--- src/rtl/bus_mon_pkg.sv ---
// bus_mon_pkg: shared state encoding and index-width helper for the bus result monitor
package bus_mon_pkg;
    typedef enum logic [2:0] {IDLE, RUN, PASS, FAIL, TIMEOUT} mon_state_t;
    function automatic int idx_w(input int n);
        return (n > 1) ? $clog2(n) : 1;
    endfunction
endpackage

--- src/rtl/bus_mon_if.sv ---
// bus_mon_if: processor-to-memory store bus as seen by the result monitor
interface bus_mon_if #(
    parameter int ADDR_W = 32,
    parameter int DATA_W = 32
);
    logic              memwrite;
    logic [ADDR_W-1:0] adr;
    logic [DATA_W-1:0] writedata;
    modport master (output memwrite, adr, writedata);
    modport slave  (input  memwrite, adr, writedata);
endinterface

--- src/rtl/bus_mon_table.sv ---
// bus_mon_table: expected-store register file, synchronous write and combinational read
module bus_mon_table #(
    parameter int ADDR_W     = 32,
    parameter int DATA_W     = 32,
    parameter int NUM_CHECKS = 4,
    parameter int IDX_W      = 2
) (
    input  logic              clk,
    input  logic              we,
    input  logic [IDX_W-1:0]  widx,
    input  logic [ADDR_W-1:0] wadr,
    input  logic [DATA_W-1:0] wdata,
    input  logic [IDX_W-1:0]  ridx,
    output logic [ADDR_W-1:0] radr,
    output logic [DATA_W-1:0] rdata
);
    logic [ADDR_W-1:0] adr_mem  [NUM_CHECKS];
    logic [DATA_W-1:0] data_mem [NUM_CHECKS];
    always_ff @(posedge clk) begin
        if (we && int'(widx) < NUM_CHECKS) begin
            adr_mem[widx]  <= wadr;
            data_mem[widx] <= wdata;
        end
    end
    assign radr  = (int'(ridx) < NUM_CHECKS) ? adr_mem[ridx]  : '0;
    assign rdata = (int'(ridx) < NUM_CHECKS) ? data_mem[ridx] : '0;
endmodule

--- src/rtl/bus_result_monitor.sv ---
// bus_result_monitor: ordered expected-store checker on the memory write bus with pass/timeout verdicts
// Optional BUS_MON_FAIL_ON_MISMATCH_EN: a store to the expected address with wrong data ends the run in FAIL.
module bus_result_monitor
    import bus_mon_pkg::*;
#(
    parameter int ADDR_W         = 32,
    parameter int DATA_W         = 32,
    parameter int NUM_CHECKS     = 4,
    parameter int ADR_SHIFT      = 2,
    parameter int TIMEOUT_CYCLES = 4200,
    parameter int CNT_W          = 32,
    localparam int IDX_W         = idx_w(NUM_CHECKS)
) (
    input  logic              clk,
    input  logic              reset,
    bus_mon_if.slave          bus,
    input  logic              cfg_we,
    input  logic [IDX_W-1:0]  cfg_idx,
    input  logic [ADDR_W-1:0] cfg_adr,
    input  logic [DATA_W-1:0] cfg_data,
    input  logic [IDX_W:0]    cfg_num,
    input  logic              start,
    output logic              done,
    output logic              pass,
    output logic              fail,
    output logic              timeout,
    output logic [IDX_W:0]    match_count,
    output logic [CNT_W-1:0]  cycle_count
);
    localparam int MC_W = IDX_W + 1;
    mon_state_t state, state_n;
    logic [MC_W-1:0]   num, num_n, mc_n;
    logic [CNT_W-1:0]  cc_n;
    logic [ADDR_W-1:0] exp_adr;
    logic [DATA_W-1:0] exp_data;
    logic addr_eq, data_eq, hit, miss, last, tmo;
    bus_mon_table #(
        .ADDR_W(ADDR_W), .DATA_W(DATA_W), .NUM_CHECKS(NUM_CHECKS), .IDX_W(IDX_W)
    ) u_table (
        .clk(clk), .we(cfg_we && state != RUN), .widx(cfg_idx), .wadr(cfg_adr), .wdata(cfg_data),
        .ridx(match_count[IDX_W-1:0]), .radr(exp_adr), .rdata(exp_data)
    );
    // X/Z on the bus leaves these compares unknown, so neither hit nor miss fires
    assign addr_eq = (bus.adr >> ADR_SHIFT) == exp_adr;
    assign data_eq = bus.writedata == exp_data;
    assign hit     = (bus.memwrite && addr_eq && data_eq) === 1'b1;
`ifdef BUS_MON_FAIL_ON_MISMATCH_EN
    assign miss    = (bus.memwrite && addr_eq && !data_eq) === 1'b1;
    assign fail    = state == FAIL;
`else
    assign miss    = 1'b0;
    assign fail    = 1'b0;
`endif
    assign last    = match_count + MC_W'(1) == num;
    assign tmo     = (TIMEOUT_CYCLES != 0) && (cycle_count == CNT_W'(TIMEOUT_CYCLES - 1));
    assign done    = state == PASS || state == FAIL || state == TIMEOUT;
    assign pass    = state == PASS;
    assign timeout = state == TIMEOUT;
    always_ff @(posedge clk or posedge reset) begin
        if (reset) begin
            state       <= IDLE;
            num         <= '0;
            match_count <= '0;
            cycle_count <= '0;
        end else begin
            state       <= state_n;
            num         <= num_n;
            match_count <= mc_n;
            cycle_count <= cc_n;
        end
    end
    always_comb begin
        state_n = state;
        num_n   = num;
        mc_n    = match_count;
        cc_n    = cycle_count;
        if (state != RUN) begin
            if (start) begin
                num_n   = (cfg_num > MC_W'(NUM_CHECKS)) ? MC_W'(NUM_CHECKS) : cfg_num;
                mc_n    = '0;
                cc_n    = '0;
                state_n = (cfg_num == '0) ? PASS : RUN;
            end
        end else begin
            cc_n    = cycle_count + CNT_W'(cycle_count != '1);
            mc_n    = hit ? match_count + MC_W'(1) : match_count;
            state_n = miss ? FAIL : (hit && last) ? PASS : tmo ? TIMEOUT : RUN;
        end
    end
endmodule

--- src/flat_wrapper.sv ---
// flat-port wrapper written by rule: the top's interface ports become plain ports
module bus_result_monitor_flat import bus_mon_pkg::*;
#(
    parameter int ADDR_W         = 32,
    parameter int DATA_W         = 32,
    parameter int NUM_CHECKS     = 4,
    parameter int ADR_SHIFT      = 2,
    parameter int TIMEOUT_CYCLES = 4200,
    parameter int CNT_W          = 32,
    localparam int IDX_W         = idx_w(NUM_CHECKS)
)
  (clk, reset, cfg_we, cfg_idx, cfg_adr, cfg_data, cfg_num, start, done, pass, fail, timeout, match_count, cycle_count, bus_memwrite, bus_adr, bus_writedata);
  bus_mon_if #(.ADDR_W(ADDR_W), .DATA_W(DATA_W)) bus_i ();
  input  logic clk;
  input  logic reset;
  input  logic cfg_we;
  input  logic [IDX_W-1:0] cfg_idx;
  input  logic [ADDR_W-1:0] cfg_adr;
  input  logic [DATA_W-1:0] cfg_data;
  input  logic [IDX_W:0] cfg_num;
  input  logic start;
  output logic done;
  output logic pass;
  output logic fail;
  output logic timeout;
  output logic [IDX_W:0] match_count;
  output logic [CNT_W-1:0] cycle_count;
  input wire logic [$bits(bus_i.memwrite)-1:0] bus_memwrite;
  input wire logic [$bits(bus_i.adr)-1:0] bus_adr;
  input wire logic [$bits(bus_i.writedata)-1:0] bus_writedata;
  assign bus_i.memwrite = bus_memwrite;
  assign bus_i.adr = bus_adr;
  assign bus_i.writedata = bus_writedata;
  bus_result_monitor #(.ADDR_W(ADDR_W), .DATA_W(DATA_W), .NUM_CHECKS(NUM_CHECKS), .ADR_SHIFT(ADR_SHIFT), .TIMEOUT_CYCLES(TIMEOUT_CYCLES), .CNT_W(CNT_W)) u_core (.clk(clk), .reset(reset), .bus(bus_i), .cfg_we(cfg_we), .cfg_idx(cfg_idx), .cfg_adr(cfg_adr), .cfg_data(cfg_data), .cfg_num(cfg_num), .start(start), .done(done), .pass(pass), .fail(fail), .timeout(timeout), .match_count(match_count), .cycle_count(cycle_count));
endmodule
--- config.mk ---
export PLATFORM = ihp-sg13g2
export DESIGN_NAME = bus_result_monitor_flat
export DESIGN_NICKNAME = d
export VERILOG_FILES = /design/src/rtl/bus_mon_pkg.sv /design/src/rtl/bus_mon_if.sv /design/src/rtl/bus_mon_table.sv /design/src/rtl/bus_result_monitor.sv /design/src/flat_wrapper.sv
export SDC_FILE = /design/constraint.sdc
export NUM_CORES = 1
export LEC_CHECK = 0
export BUFFER_PORTS_ARGS = -buffer_cell sg13g2_buf_1
export CAP_MARGIN = 25
export CORE_UTILIZATION = 40
export CTS_BUF_LIST = sg13g2_buf_4 sg13g2_buf_8
export DETAILED_ROUTE_END_ITERATION = 16
export PLACE_DENSITY_LB_ADDON = 0.12
export REMOVE_ABC_BUFFERS = 1
export SETUP_SLACK_MARGIN = 0.15
export SYNTH_ARGS = -nofsm -noshare
export SYNTH_HDL_FRONTEND = slang
export SYNTH_SLANG_ARGS = --single-unit
--- constraint.sdc ---
create_clock -name clk -period 1.6 [get_ports clk]
set_input_delay 0 -clock clk [delete_from_list [all_inputs] [get_ports clk]]
set_output_delay 0 -clock clk [all_outputs]
set_load 0.01 [all_outputs]
* After elaboration in Yosys (flattened, before gate mapping) *
Memory sizes are Yosys's and may differ from the RTL's.
Cells that the tools add are included.

word-level totals
  input port bits = 138
  flip-flop bits (word level) = 41
  RAM bits = 256
  output and inout bits = 39
  memories kept = 2
  logic and storage cells = 43

operators by class
  add/sub/neg operators = 2
  equal/unequal tests = 11
  reduce and logical (&&, ||, !) cells = 10
  multiplexer cells = 13
  order comparisons = 1

memories
  name                     depth  width  rd ports  clocked after memory_dff  wr ports  line                 RTL
  u_core.u_table.adr_mem   4      32     1         0                         1         bus_mon_table.sv:17  logic [ADDR_W-1:0] adr_mem [NUM_CHECKS];
  u_core.u_table.data_mem  4      32     1         0                         1         bus_mon_table.sv:18  logic [DATA_W-1:0] data_mem [NUM_CHECKS];

operator list
  cell                                                   number
  two-way mux 32 bit                                     2
  adder 32 x 1 -> 32 bit                                 1
  equality test 30 x 32 -> 1 bit                         1
  equality test 32 x 13 -> 1 bit, second input constant  1
  equality test 32 bit                                   1
  != test 32 bit, second input constant                  1
  two-way mux 3 bit                                      8
  equality test 3 x 2 -> 1 bit, second input constant    2
  logical AND 1 bit                                      4
  AND reduction 2 bit                                    2
  adder 3 x 1 -> 3 bit, second input constant            1
  equality test 3 bit                                    1
  equality test 3 bit, second input constant             1
  > comparator 3 bit, second input constant              1
  zero test 3 bit                                        1
  != test 3 x 1 -> 1 bit, second input constant          1
  logical OR 1 bit                                       2
  two-way mux 1 bit                                      2
  two-way mux 2 bit                                      1
  != test 2 bit, second input constant                   1
  nonzero test 2 bit                                     1
  === test 1 bit, second input constant                  1

* Longest topological paths before layout *
Gate-level depths: netlist of the first run.
An unclocked memory read counts as a cell.

  depth in word-level cells = 8
  mapped depth = 11
  gate-level depth less buffers = 8

* Modules after synthesis *
A second synthesis of the first run with hierarchy kept.

second synthesis, totals
  cells, all modules = 1,010
  area total of the unflattened synthesis = 26,742.2 um^2

modules (own cells, without submodules)
  module              area an instance (um^2)  seq. area each (um^2)  cells each  times used
  bus_mon_table       20,989.0                 12,541.1               625         1
  bus_result_monitor  5,753.2                  2,008.5                385         1

* Worst setup path after synthesis of the first run *
No wires, ideal clock.

  path kind = register -> register
  start point = register u_core.match_count[1]
  end point = register u_core.match_count[2]
  required time = 1.482 ns
  stages on the path, launching flop included = 11
  setup slack = -0.161 ns
  arrival = 1.643 ns
  period minus slack after synthesis = 1.761 ns
  setup time = 0.118 ns
  buffers on the path = 3
  cells stage by stage = dfrbpq_1 > buf_16 > buf_8 > buf_4 > mux4_1 > xor2_1 > nor4_2 > nand4_1 > nor4_2 > nand4_1 > mux2_1

on the way
  cells in the longest elaborated chain, start to end = 7
  elaborated cells between the ends (all ways) = 12
  classes of those cells = add/sub (1); eq/ne (3); mux (2); reduce/logical (4); memory (2)

RTL lines
  element                          line                      RTL
  start: declaration               bus_result_monitor.sv:27  output logic [IDX_W:0] match_count,
  start signal: assignment         bus_result_monitor.sv:68  match_count <= mc_n;
  memory (4 x 32 bit)              n/a
  equality test 30 x 32 -> 1 bit   bus_result_monitor.sv:44  assign addr_eq = (bus.adr >> ADR_SHIFT) == exp_adr;
  logical AND 1 bit (2 in series)  bus_result_monitor.sv:46  assign hit = (bus.memwrite && addr_eq && data_eq) === 1'b1;
  === test 1 bit                   bus_result_monitor.sv:46
  nonzero test 2 bit (no line)     n/a
  AND reduction 2 bit (no line)    n/a

Several ways; a longest one is shown, not always the timed one. The select of a mux whose other input is x is not followed.
A chain may end at the register's enable or synchronous reset.

* Worst setup path in the final report of the first run *
Same ends and word-level chain as after synthesis.

==> flow_summary.yaml, run 1 <==
run_status:
  status: "finished with violations"
  violations: "setup timing"
min_path:
  hold_path_class: "input port to asynchronous set/reset pin"
critical_path:
  critPathMaxFanout: 8
  critical_path_class: "register to register"
  end_kind: "register"
  start_kind: "register"
  crit_required_ps: 1790
  reg2reg_depth: 11
  rr_startpoint: "u_core.match_count[1]$_DFFE_PP0P_"
  crit_arrival_ps: 2110
  r2r_end: "u_core.match_count[2]$_DFFE_PP0P_"
  rrSetupSlack_ps: -320
place:
  numPortBuffers: 173
  gp_congestion: 0.5013
  post-dp-hpwl_um: 46760
routing:
  routedWlPerCell_um: 29.84
  drt_iter0_drc: 531
  vias: 11040
  ant_nets: 0
  routed_via_density: 5.598
  route.detailed.drc: 0
  drt-total-wl_um: 58850
  top_layer: "Metal4"
  routed-wl-metal4_um: 1174
  dr.pass1.iters: 4
  wl_metal2_um: 30830
  dr_wl_metal3_um: 26850
yosys:
  synthTopCellsByCount: "mux2_1, dfrbpq_1, inv_1"
  synth_cell_type_count: 34
  syn_area_mm2: 0.02705
  synth_area_leaders: "dfrbpq_1, mux2_1, mux4_1, o21ai_1, nor2_1"
  synth.top_cell.area_share: 0.5380
  synth_seq_area_share: 0.5380
  synth_area_leader_cell: "dfrbpq_1"
  syn_inst: 1211
  synth-seq-cells: 297
  synth_area_per_cell_um2: 22.33
  ys.flop_type: "dfrbpq_1"
  ys_warn_count: 1
  yosysMostFrequentCell: "mux2_1"
clocking:
  clock-sinks: 297
  cts_tree: "built"
  clockBufferDepth: 3
  htreeDepth: 3
  worstSkewPairLatency_ps: 300
  cts-buffers-inserted: 47
  cts-root-buf: "buf_8"
  clkSlewWorstSetupHoldPaths_ps: 40
sta:
  hold_viol: 0
  worst_clock_skew_ps: 17.95
  finalSetupViolCount: 6
  tns_ps: -1735
  period_needed_ps: 1923
  setup_slack_ps: -323.0
  fmax_mhz: 520.0
  period_share: 1.202
  slew_headroom: 0.8668
  drv_fanout: 0
  final_max_slew_viol_count: 0
  rsz0062_at_grt: "yes"
  worstMarginPinSlew_ps: 333.9
power:
  leakage_nw: 2201
  power_switching_share: 0.1833
  power_density_mw_per_mm2: 515.8
  total_power_w: 0.01798
  power.switching_w: 0.003296
  combPwrFrac: 0.133
  p_seq_frac: 0.633
  power_frac_clock: 0.234
  p_int_w: 0.01468
  ir_drop_v: 0.008950
cells_and_area:
  layout-drive-gt1-share: 0.09533
  syn_to_final_growth_pct: 28.88
  fin_nets: 2108
  diodes: 0
floorplan:
  fp.dieH_um: 295.0
  io_pins: 177
  initial_utilization: 0.4052
  nWellTaps: 0
  design.core.area_mm2: 0.06675
  rows: 68
  die_area_mm2: 0.08704
  die_x_um: 295.0
job:
  drv_cap: 0
global_route:
  grt-ovfl-total: 0
  grt_pass1_wl_um: 87490
  grt_pass1_vias: 11990
  antenna_found_initial: 0
  grt_usage: 0.08757
  grt_max_degree: 9
power by group through the flow:
stage | sequential (W) | clock, W | combinational (W)
floorplan | 0.0115 | 0 | 0.00143
global placement | 0.0115 | 0 | 0.00220
detailed placement | 0.0115 | 0 | 0.00223
CTS | 0.0114 | 0.00427 | 0.00240
global route | 0.0114 | 0.00454 | 0.00264
finish | 0.0114 | 0.00421 | 0.00239
through the flow:
stage	setup slack [ps]	std cells	util	instance area (µm²)	hold slack, ps
floorplan	-2453	1395	-	28110	108.9
global placement	-504.8	1826	0.4771	31850	215.2
detailed placement	-512.9	1826	0.4771	31850	212.3
CTS	-328.9	1951	0.5156	34420	9.022
global route	-469.0	1972	0.5222	34860	27.12
finish	-323.0	1972	0.5222	34860	43.75
logic make-up (layout without fill, tap and decap cells):
kind of cell,after synthesis,count (layout),share of synthesized area
AOI/OAI and AO/OA,107,107,0.03975
xor gates and xnor gates,29,29,0.01556
and+or+nand+nor,277,277,0.09634
other,2,257,0.0005367
buffers and inverters,133,639,0.04139
muxes,366,366,0.2684
DFF,297,297,0.5380
cells in the final DEF (no fill, tap or decap), types with 8 or more instances in the layout:
cell and instances:
nand3_1 37, mux4_1 31, a21oi_1 19, nand2b_1 17
nand2_1 40, xnor2_1 19, nor2b_1 12, nor4_1 18
buf_8 80, nor2_1 43, o21ai_1 47, nor3_1 12
buf_2 34, nand4_1 17, nor4_2 10, or2_1 13
buf_1 361, xor2_1 10, dfrbpq_2 10, and2_1 14
dfrbpq_1 287, dlygate4sd3_1 68, inv_1 60, buf_4 27
and4_1 8, tiehi 256, mux2_1 334, a22oi_1 27
final cells by class:
| cell class | count | area (µm²) |
|---|---|---|
| repair buffers | 526 | 5389 |
| flip-flops and latches | 297 | 14570 |
| fillers | 3710 | 31890 |
| inverters | 62 | 346.6 |
| clock inverters | 2 | 23.59 |
| tie cells | 257 | 1865 |
| clock buffers | 49 | 1156 |
| multi-input cells | 779 | 11510 |
registers in the layout, summed over array words and instances, names as in the netlist:
register and count:
u_core.num 3, u_core.match_count 3, u_core.u_table.adr_mem 128, u_core.state 3
u_core.cycle_count 32, u_core.u_table.data_mem 128
critical path, stage by stage, from the launching register on:
cell and delay [ps]:
dfrbpq_2 220, buf_16 100, buf_4 110, buf_4 130
mux2_1 190, a221oi_1 170, a22oi_1 100, or4_1 220
nor4_2 160, buf_4 160, nand4_1 110, mux2_1 160
per-layer routing:
layer   vias up  track usage
Metal1     5907            -
Metal2     4956       0.2090
Metal3      177       0.1461
Metal4        0    0.0007866
Metal5        -            0
repair_timing:
item                       CTS  global route
setup endpoints to repair   63           102
pin swaps                   16            29
hold endpoints to repair   260             0
setup buffers                6            21
hold buffers                68             0
resized for setup           33            59
worst max path at each step:
stage,startpoint,endpoint,slack [ps],cells past startpoint
2_1_floorplan,u_core.state[1]$_DFFE_PP0P_,u_core.u_table.adr_mem[0][0]$_DFFE_PP_,-2450,4
3_3_place_gp,u_core.match_count[1]$_DFFE_PP0P_,u_core.match_count[2]$_DFFE_PP0P_,-500,11
3_5_place_dp,u_core.match_count[0]$_DFFE_PP0P_,u_core.match_count[2]$_DFFE_PP0P_,-510,12
4_1_cts,u_core.match_count[0]$_DFFE_PP0P_,u_core.match_count[2]$_DFFE_PP0P_,-330,11
5_1_grt,u_core.match_count[0]$_DFFE_PP0P_,u_core.match_count[2]$_DFFE_PP0P_,-470,12
6_report,u_core.match_count[1]$_DFFE_PP0P_,u_core.match_count[2]$_DFFE_PP0P_,-320,11
No activity file was read; power rests on OpenSTA's default activity.
==> run 2, diff against run 1 <==
--- a/config.mk
+++ b/config.mk
@@ -7,6 +7,8 @@
 export LEC_CHECK = 0
 export BUFFER_PORTS_ARGS = -buffer_cell sg13g2_buf_1
 export CAP_MARGIN = 25
+export CELL_PAD_IN_SITES_DETAIL_PLACEMENT = 1
+export CELL_PAD_IN_SITES_GLOBAL_PLACEMENT = 1
 export CORE_UTILIZATION = 40
 export CTS_BUF_LIST = sg13g2_buf_4 sg13g2_buf_8
 export DETAILED_ROUTE_END_ITERATION = 16
==> flow_summary.yaml, run 2 (synthesis results as in run 1) <==
power:
  power.switching_w: 0.003309
  power_switching_share: 0.1837
  power_frac_clock: 0.235
  combPwrFrac: 0.133
  leakage_nw: 2060
  p_seq_frac: 0.632
  power_density_mw_per_mm2: 518.5
  ir_drop_v: 0.008473
  p_int_w: 0.01470
sta:
  finalSetupViolCount: 6
  final_max_slew_viol_count: 0
  holdWs_ps: 18.85
  worstMarginPinSlew_ps: 293.4
  slew_headroom: 0.8830
  period_needed_ps: 1909
  hold_viol: 0
  rsz0062_at_grt: "yes"
  fmax_mhz: 523.9
  setup_slack_ps: -308.8
  drv_fanout: 0
  worst_clock_skew_ps: 12.36
  period_share: 1.193
cells_and_area:
  final_cell_mix: "mux2_1, buf_1, dfrbpq_1, tiehi, buf_8"
  reg.largest.list: "u_core.u_table.adr_mem (128), u_core.u_table.data_mem (128), u_core.cycle_count (32)"
  stdcell_count: 1952
  layout-drive-gt1-share: 0.09887
  diodes: 0
  n_fill_cell: 4200
  fin_nets: 2086
  final_common_cell: "mux2_1"
  post-route-util: 0.5204
  syn_to_final_growth_pct: 28.44
critical_path:
  crit_arrival_ps: 2090
  critical_path_class: "register to register"
  worst_path_max_delay_cell: "dfrbpq_2"
  crit_required_ps: 1780
  cp_top_family: "simple AND/OR/NAND/NOR gates"
  crit_path_cell_trace: "buf_8 > buf_8 > buf_2 > mux2_1 > a221oi_1 > a22oi_1 > or4_1 > nor4_2 > buf_2 > nand4_1 > mux2_1"
  start_kind: "register"
  path_buf_inv: 4
  end_kind: "register"
  critPathMaxFanout: 7
  slowest_delay_ps: 230
routing:
  drt-total-wl_um: 61850
  ant_nets: 0
  vias: 10980
  drt_iter0_drc: 412
  routedWlPerCell_um: 31.69
  dr.pass1.iters: 6
  routed_via_density: 5.626
  route.detailed.drc: 0
place:
  dp.cells: 1804
  gp_congestion: 0.4927
  post-dp-hpwl_um: 49060
  numPortBuffers: 173
job:
  drv_cap: 0
global_route:
  grt_pass1_wl_um: 92370
  grt-ovfl-total: 0
  grt_usage: 0.09219
  antenna_found_initial: 0
  grt_max_degree: 9
  grt_pass1_vias: 12470
clocking:
  htreeDepth: 3
  cts-buffers-inserted: 47
  worstSkewPairLatency_ps: 300
  clkSlewWorstSetupHoldPaths_ps: 30
  clock-sinks: 297
  cts-root-buf: "buf_8"
  cts_tree: "built"
  clockBufferDepth: 3
floorplan:
  io_pins: 177
  die_area_mm2: 0.08704
  design.core.area_mm2: 0.06675
  die_x_um: 295.0
  initial_utilization: 0.4052
  nWellTaps: 0
  fp.dieH_um: 295.0
  rows: 68
run_status:
  status: "finished with violations"
  violations: "setup timing"
min_path:
  hold_path_class: "input port to register"
-- run 2: cell types whose count changed in the layout (fill, tap and decap cells not counted), moves of 3 or more --
cell	change
dfrbpq_1	+3
nor2_2	+3
dfrbpq_2	-3
buf_1	-30
inv_1	+3
buf_16	+3
buf_2	+21
nor2_1	-3
buf_4	-15
-- run 2: per-layer routing --
layer   global-route usage  vias up  routed length, µm  part of all wire
Metal5                   0        -                 54           0.00087
Metal1                   -     5865                  -                 -
Metal2              0.2254     5004              33560              0.54
Metal3              0.1500      109              27410              0.44
Metal4           0.0003441        4                831             0.013
-- run 2: worst min-delay path, cell delays in order --
cell    delay, ps
buf_1         130
nor2_1        100
nor4_1         50
-- run 2: power groups by stage --
stage	Clock, W	Sequential (W)	Combinational [W]
finish	0.00423	0.0114	0.00239
global placement	0	0.0115	0.00216
global route	0.00457	0.0114	0.00263
floorplan	0	0.0115	0.00143
detailed placement	0	0.0115	0.00220
CTS	0.00431	0.0114	0.00236
-- run 2: cell type report --
type,count,area [µm²],share of cell area
clock buffers,50,1179,0.03395
flip-flops and latches,297,14560,0.4192
inverters,62,339.3,0.009767
tie cells,257,1865,0.05369
repair buffers,504,5264,0.1515
clock inverters,3,18.14,0.0005223
multi-input cells,779,11510,0.3313
-- run 2: path summary, 6_finish.rpt --
path | startpoint | end | slack (ps) | depth (start not counted)
max | u_core.match_count[1]$_DFFE_PP0P_ | u_core.match_count[2]$_DFFE_PP0P_ | -310 | 11
min | start | u_core.state[0]$_DFFE_PP0P_ | 20 | 3
max reg2reg | u_core.match_count[1]$_DFFE_PP0P_ | u_core.match_count[2]$_DFFE_PP0P_ | -310 | 11
min reg2reg | u_core.cycle_count[6]$_DFFE_PP0P_ | u_core.cycle_count[6]$_DFFE_PP0P_ | 310 | 1
max in group asynchronous | reset | u_core.cycle_count[24]$_DFFE_PP0P_ | 1060 | 4
min in group asynchronous | reset | u_core.cycle_count[10]$_DFFE_PP0P_ | 80 | 2
-- run 2: through the flow --
stage / setup slack, ps / total power, W / instance area [µm²] / TNS, ps
after floorplan: -2453 / 0.01294 / 28110 / -446900
after global placement: -406.2 / 0.01363 / 31760 / -2283
after detailed placement: -430.3 / 0.01369 / 31760 / -2316
after CTS: -278.7 / 0.01806 / 34350 / -1450
after global routing: -414.7 / 0.01865 / 34740 / -2313
final: -308.8 / 0.01801 / 34740 / -1625
-- run 2: timing repair --
item	4_1_cts	5_1_grt
endpoints found under the setup margin	38	100
pin swaps	25	33
setup buffers	11	17
resized for setup	35	53
endpoints found under the hold margin	259	0
hold buffers	67	0
==> run 3, diff against run 2 <==
--- a/config.mk
+++ b/config.mk
@@ -9,7 +9,7 @@
 export CAP_MARGIN = 25
 export CELL_PAD_IN_SITES_DETAIL_PLACEMENT = 1
 export CELL_PAD_IN_SITES_GLOBAL_PLACEMENT = 1
-export CORE_UTILIZATION = 40
+export CORE_UTILIZATION = 45
 export CTS_BUF_LIST = sg13g2_buf_4 sg13g2_buf_8
 export DETAILED_ROUTE_END_ITERATION = 16
 export PLACE_DENSITY_LB_ADDON = 0.12
==> flow_summary.yaml, run 3 (synthesis results as in run 1) <==
run_status:
  status: "finished with violations"
  violations: "setup timing"
floorplan:
  initial_utilization: 0.4567
  die_area_mm2: 0.07849
  die_x_um: 280.2
  rows: 64
  io_pins: 177
  fp.dieH_um: 280.2
  design.core.area_mm2: 0.05922
  nWellTaps: 0
critical_path:
  worst_path_max_delay_cell: "nand4_1"
  rrSetupSlack_ps: -320
  r2r_end: "u_core.match_count[2]$_DFFE_PP0P_"
  path_buf_inv: 3
  crit_required_ps: 1770
  crit_path_cell_trace: "buf_8 > buf_4 > mux2_1 > a22oi_1 > a21oi_2 > nor4_2 > nand4_1 > nor4_2 > buf_2 > nand4_1 > mux2_1"
  critical_path_class: "register to register"
  start_kind: "register"
  reg2reg_depth: 11
  crit_arrival_ps: 2090
  cp_top_family: "simple AND/OR/NAND/NOR gates"
  critPathMaxFanout: 8
  end_kind: "register"
  slowest_delay_ps: 250
  rr_startpoint: "u_core.match_count[1]$_DFFE_PP0P_"
place:
  post-dp-hpwl_um: 47800
  gp_congestion: 0.5026
  numPortBuffers: 173
  post-place-ws_ps: -709.1
clocking:
  cts-buffers-inserted: 47
  cts_tree: "built"
  worstSkewPairLatency_ps: 290
  clkSlewWorstSetupHoldPaths_ps: 40
  clockBufferDepth: 3
  htreeDepth: 3
  cts-root-buf: "buf_8"
  clock-sinks: 297
sta:
  hold_viol: 0
  finalSetupViolCount: 6
  setup_slack_ps: -324.1
  drv_fanout: 0
  period_needed_ps: 1924
  worst_clock_skew_ps: 7.814
  fmax_mhz: 519.7
  rsz0062_at_grt: "yes"
  worstMarginPinSlew_ps: 366.4
  slew_headroom: 0.8539
  period_share: 1.203
  final_max_slew_viol_count: 0
cells_and_area:
  layout-drive-gt1-share: 0.09446
  fin_nets: 2084
  post-route-util: 0.5845
  reg.largest.list: "u_core.u_table.adr_mem (128), u_core.u_table.data_mem (128), u_core.cycle_count (32)"
  multi_input_area_mm2: 0.01153
  diodes: 0
  syn_to_final_growth_pct: 28.00
  final_common_cell: "mux2_1"
  final_cell_mix: "mux2_1, buf_1, dfrbpq_1, tiehi, buf_8"
  seq_area_mm2: 0.01456
  n_fill_cell: 3616
min_path:
  hold_path_class: "input port to register"
  min-delay-start: "cfg_idx[1]"
  hold-path-cell-count: 4
  holdPathEnd: "u_core.u_table.adr_mem[0][0]$_DFFE_PP_"
routing:
  routedWlPerCell_um: 31.36
  dr_wl_metal3_um: 28300
  dr.pass1.iters: 4
  drt-total-wl_um: 61090
  ant_nets: 0
  vias: 11030
  routed_via_density: 5.660
  wl_metal2_um: 31940
  route.detailed.drc: 0
  routed-wl-metal4_um: 839
  drt_iter0_drc: 472
global_route:
  grt_pass1_wl_um: 91210
  grt_pass1_vias: 12430
  antenna_found_initial: 0
  grt-ovfl-total: 0
  grt_usage: 0.1008
  grt_max_degree: 9
power:
  ir_drop_v: 0.007918
  power_density_mw_per_mm2: 521.4
  leakage_nw: 1588
job:
  drv_cap: 0
[run 3: worst max path at each step]
stage,end,from,cells after the start
final,u_core.match_count[2]$_DFFE_PP0P_,u_core.match_count[1]$_DFFE_PP0P_,11
after detailed placement,u_core.match_count[2]$_DFFE_PP0P_,u_core.match_count[1]$_DFFE_PP0P_,13
after floorplan,u_core.u_table.adr_mem[0][0]$_DFFE_PP_,u_core.state[1]$_DFFE_PP0P_,4
after global routing,u_core.match_count[2]$_DFFE_PP0P_,u_core.match_count[1]$_DFFE_PP0P_,13
after global placement,u_core.match_count[1]$_DFFE_PP0P_,u_core.match_count[0]$_DFFE_PP0P_,13
after CTS,u_core.match_count[1]$_DFFE_PP0P_,u_core.match_count[1]$_DFFE_PP0P_,13
[run 3: layer usage]
| metal | share of wire | vias to the layer above | track usage |
|---|---|---|---|
| Metal1 | - | 5857 | - |
| Metal2 | 0.52 | 5070 | 0.2363 |
| Metal3 | 0.46 | 98 | 0.1708 |
| Metal4 | 0.014 | 0 | 0.001974 |
| Metal5 | 0 | - | 0 |
[run 3: power by group]
part	switching [W]	total, W	internal (W)
Combinational	0.00109	0.00245	0.00136
Sequential	0.000322	0.0114	0.0111
Clock	0.00192	0.00419	0.00227
[run 3: area by class of cell]
type,count,share of cell area
Clock inverter,2,0.0006814
Timing Repair Buffer,502,0.1487
Inverter,62,0.009801
Tie cell,257,0.05388
Sequential cell,297,0.4206
Multi-Input combinational cell,779,0.3329
Clock buffer,49,0.03339
[run 3: worst min-delay path, stage by stage]
cell    delay, ps
buf_1          80
nor3_1         60
buf_4         100
mux2_1        100
[run 3: stage by stage]
stage / area, µm² / hold WS (ps) / power [W] / std cells / setup TNS (ps)
after floorplan: 28110 / 108.9 / 0.01294 / 1395 / -446900
after global placement: 31550 / 227.4 / 0.01361 / 1791 / -2268
after detailed placement: 31560 / 224.7 / 0.01368 / 1792 / -4043
after CTS: 34320 / 102.8 / 0.01806 / 1929 / -1664
after global routing: 34620 / 98.45 / 0.01868 / 1948 / -2356
final: 34620 / 106.6 / 0.01805 / 1948 / -1748
[run 3: repair_timing]
action	CTS	global route
setup buffers	16	19
endpoints found under the hold margin	260	0
hold buffers	70	0
resized for setup	37	40
setup endpoints to repair	28	135
pin swaps	28	25
cloned	0	0
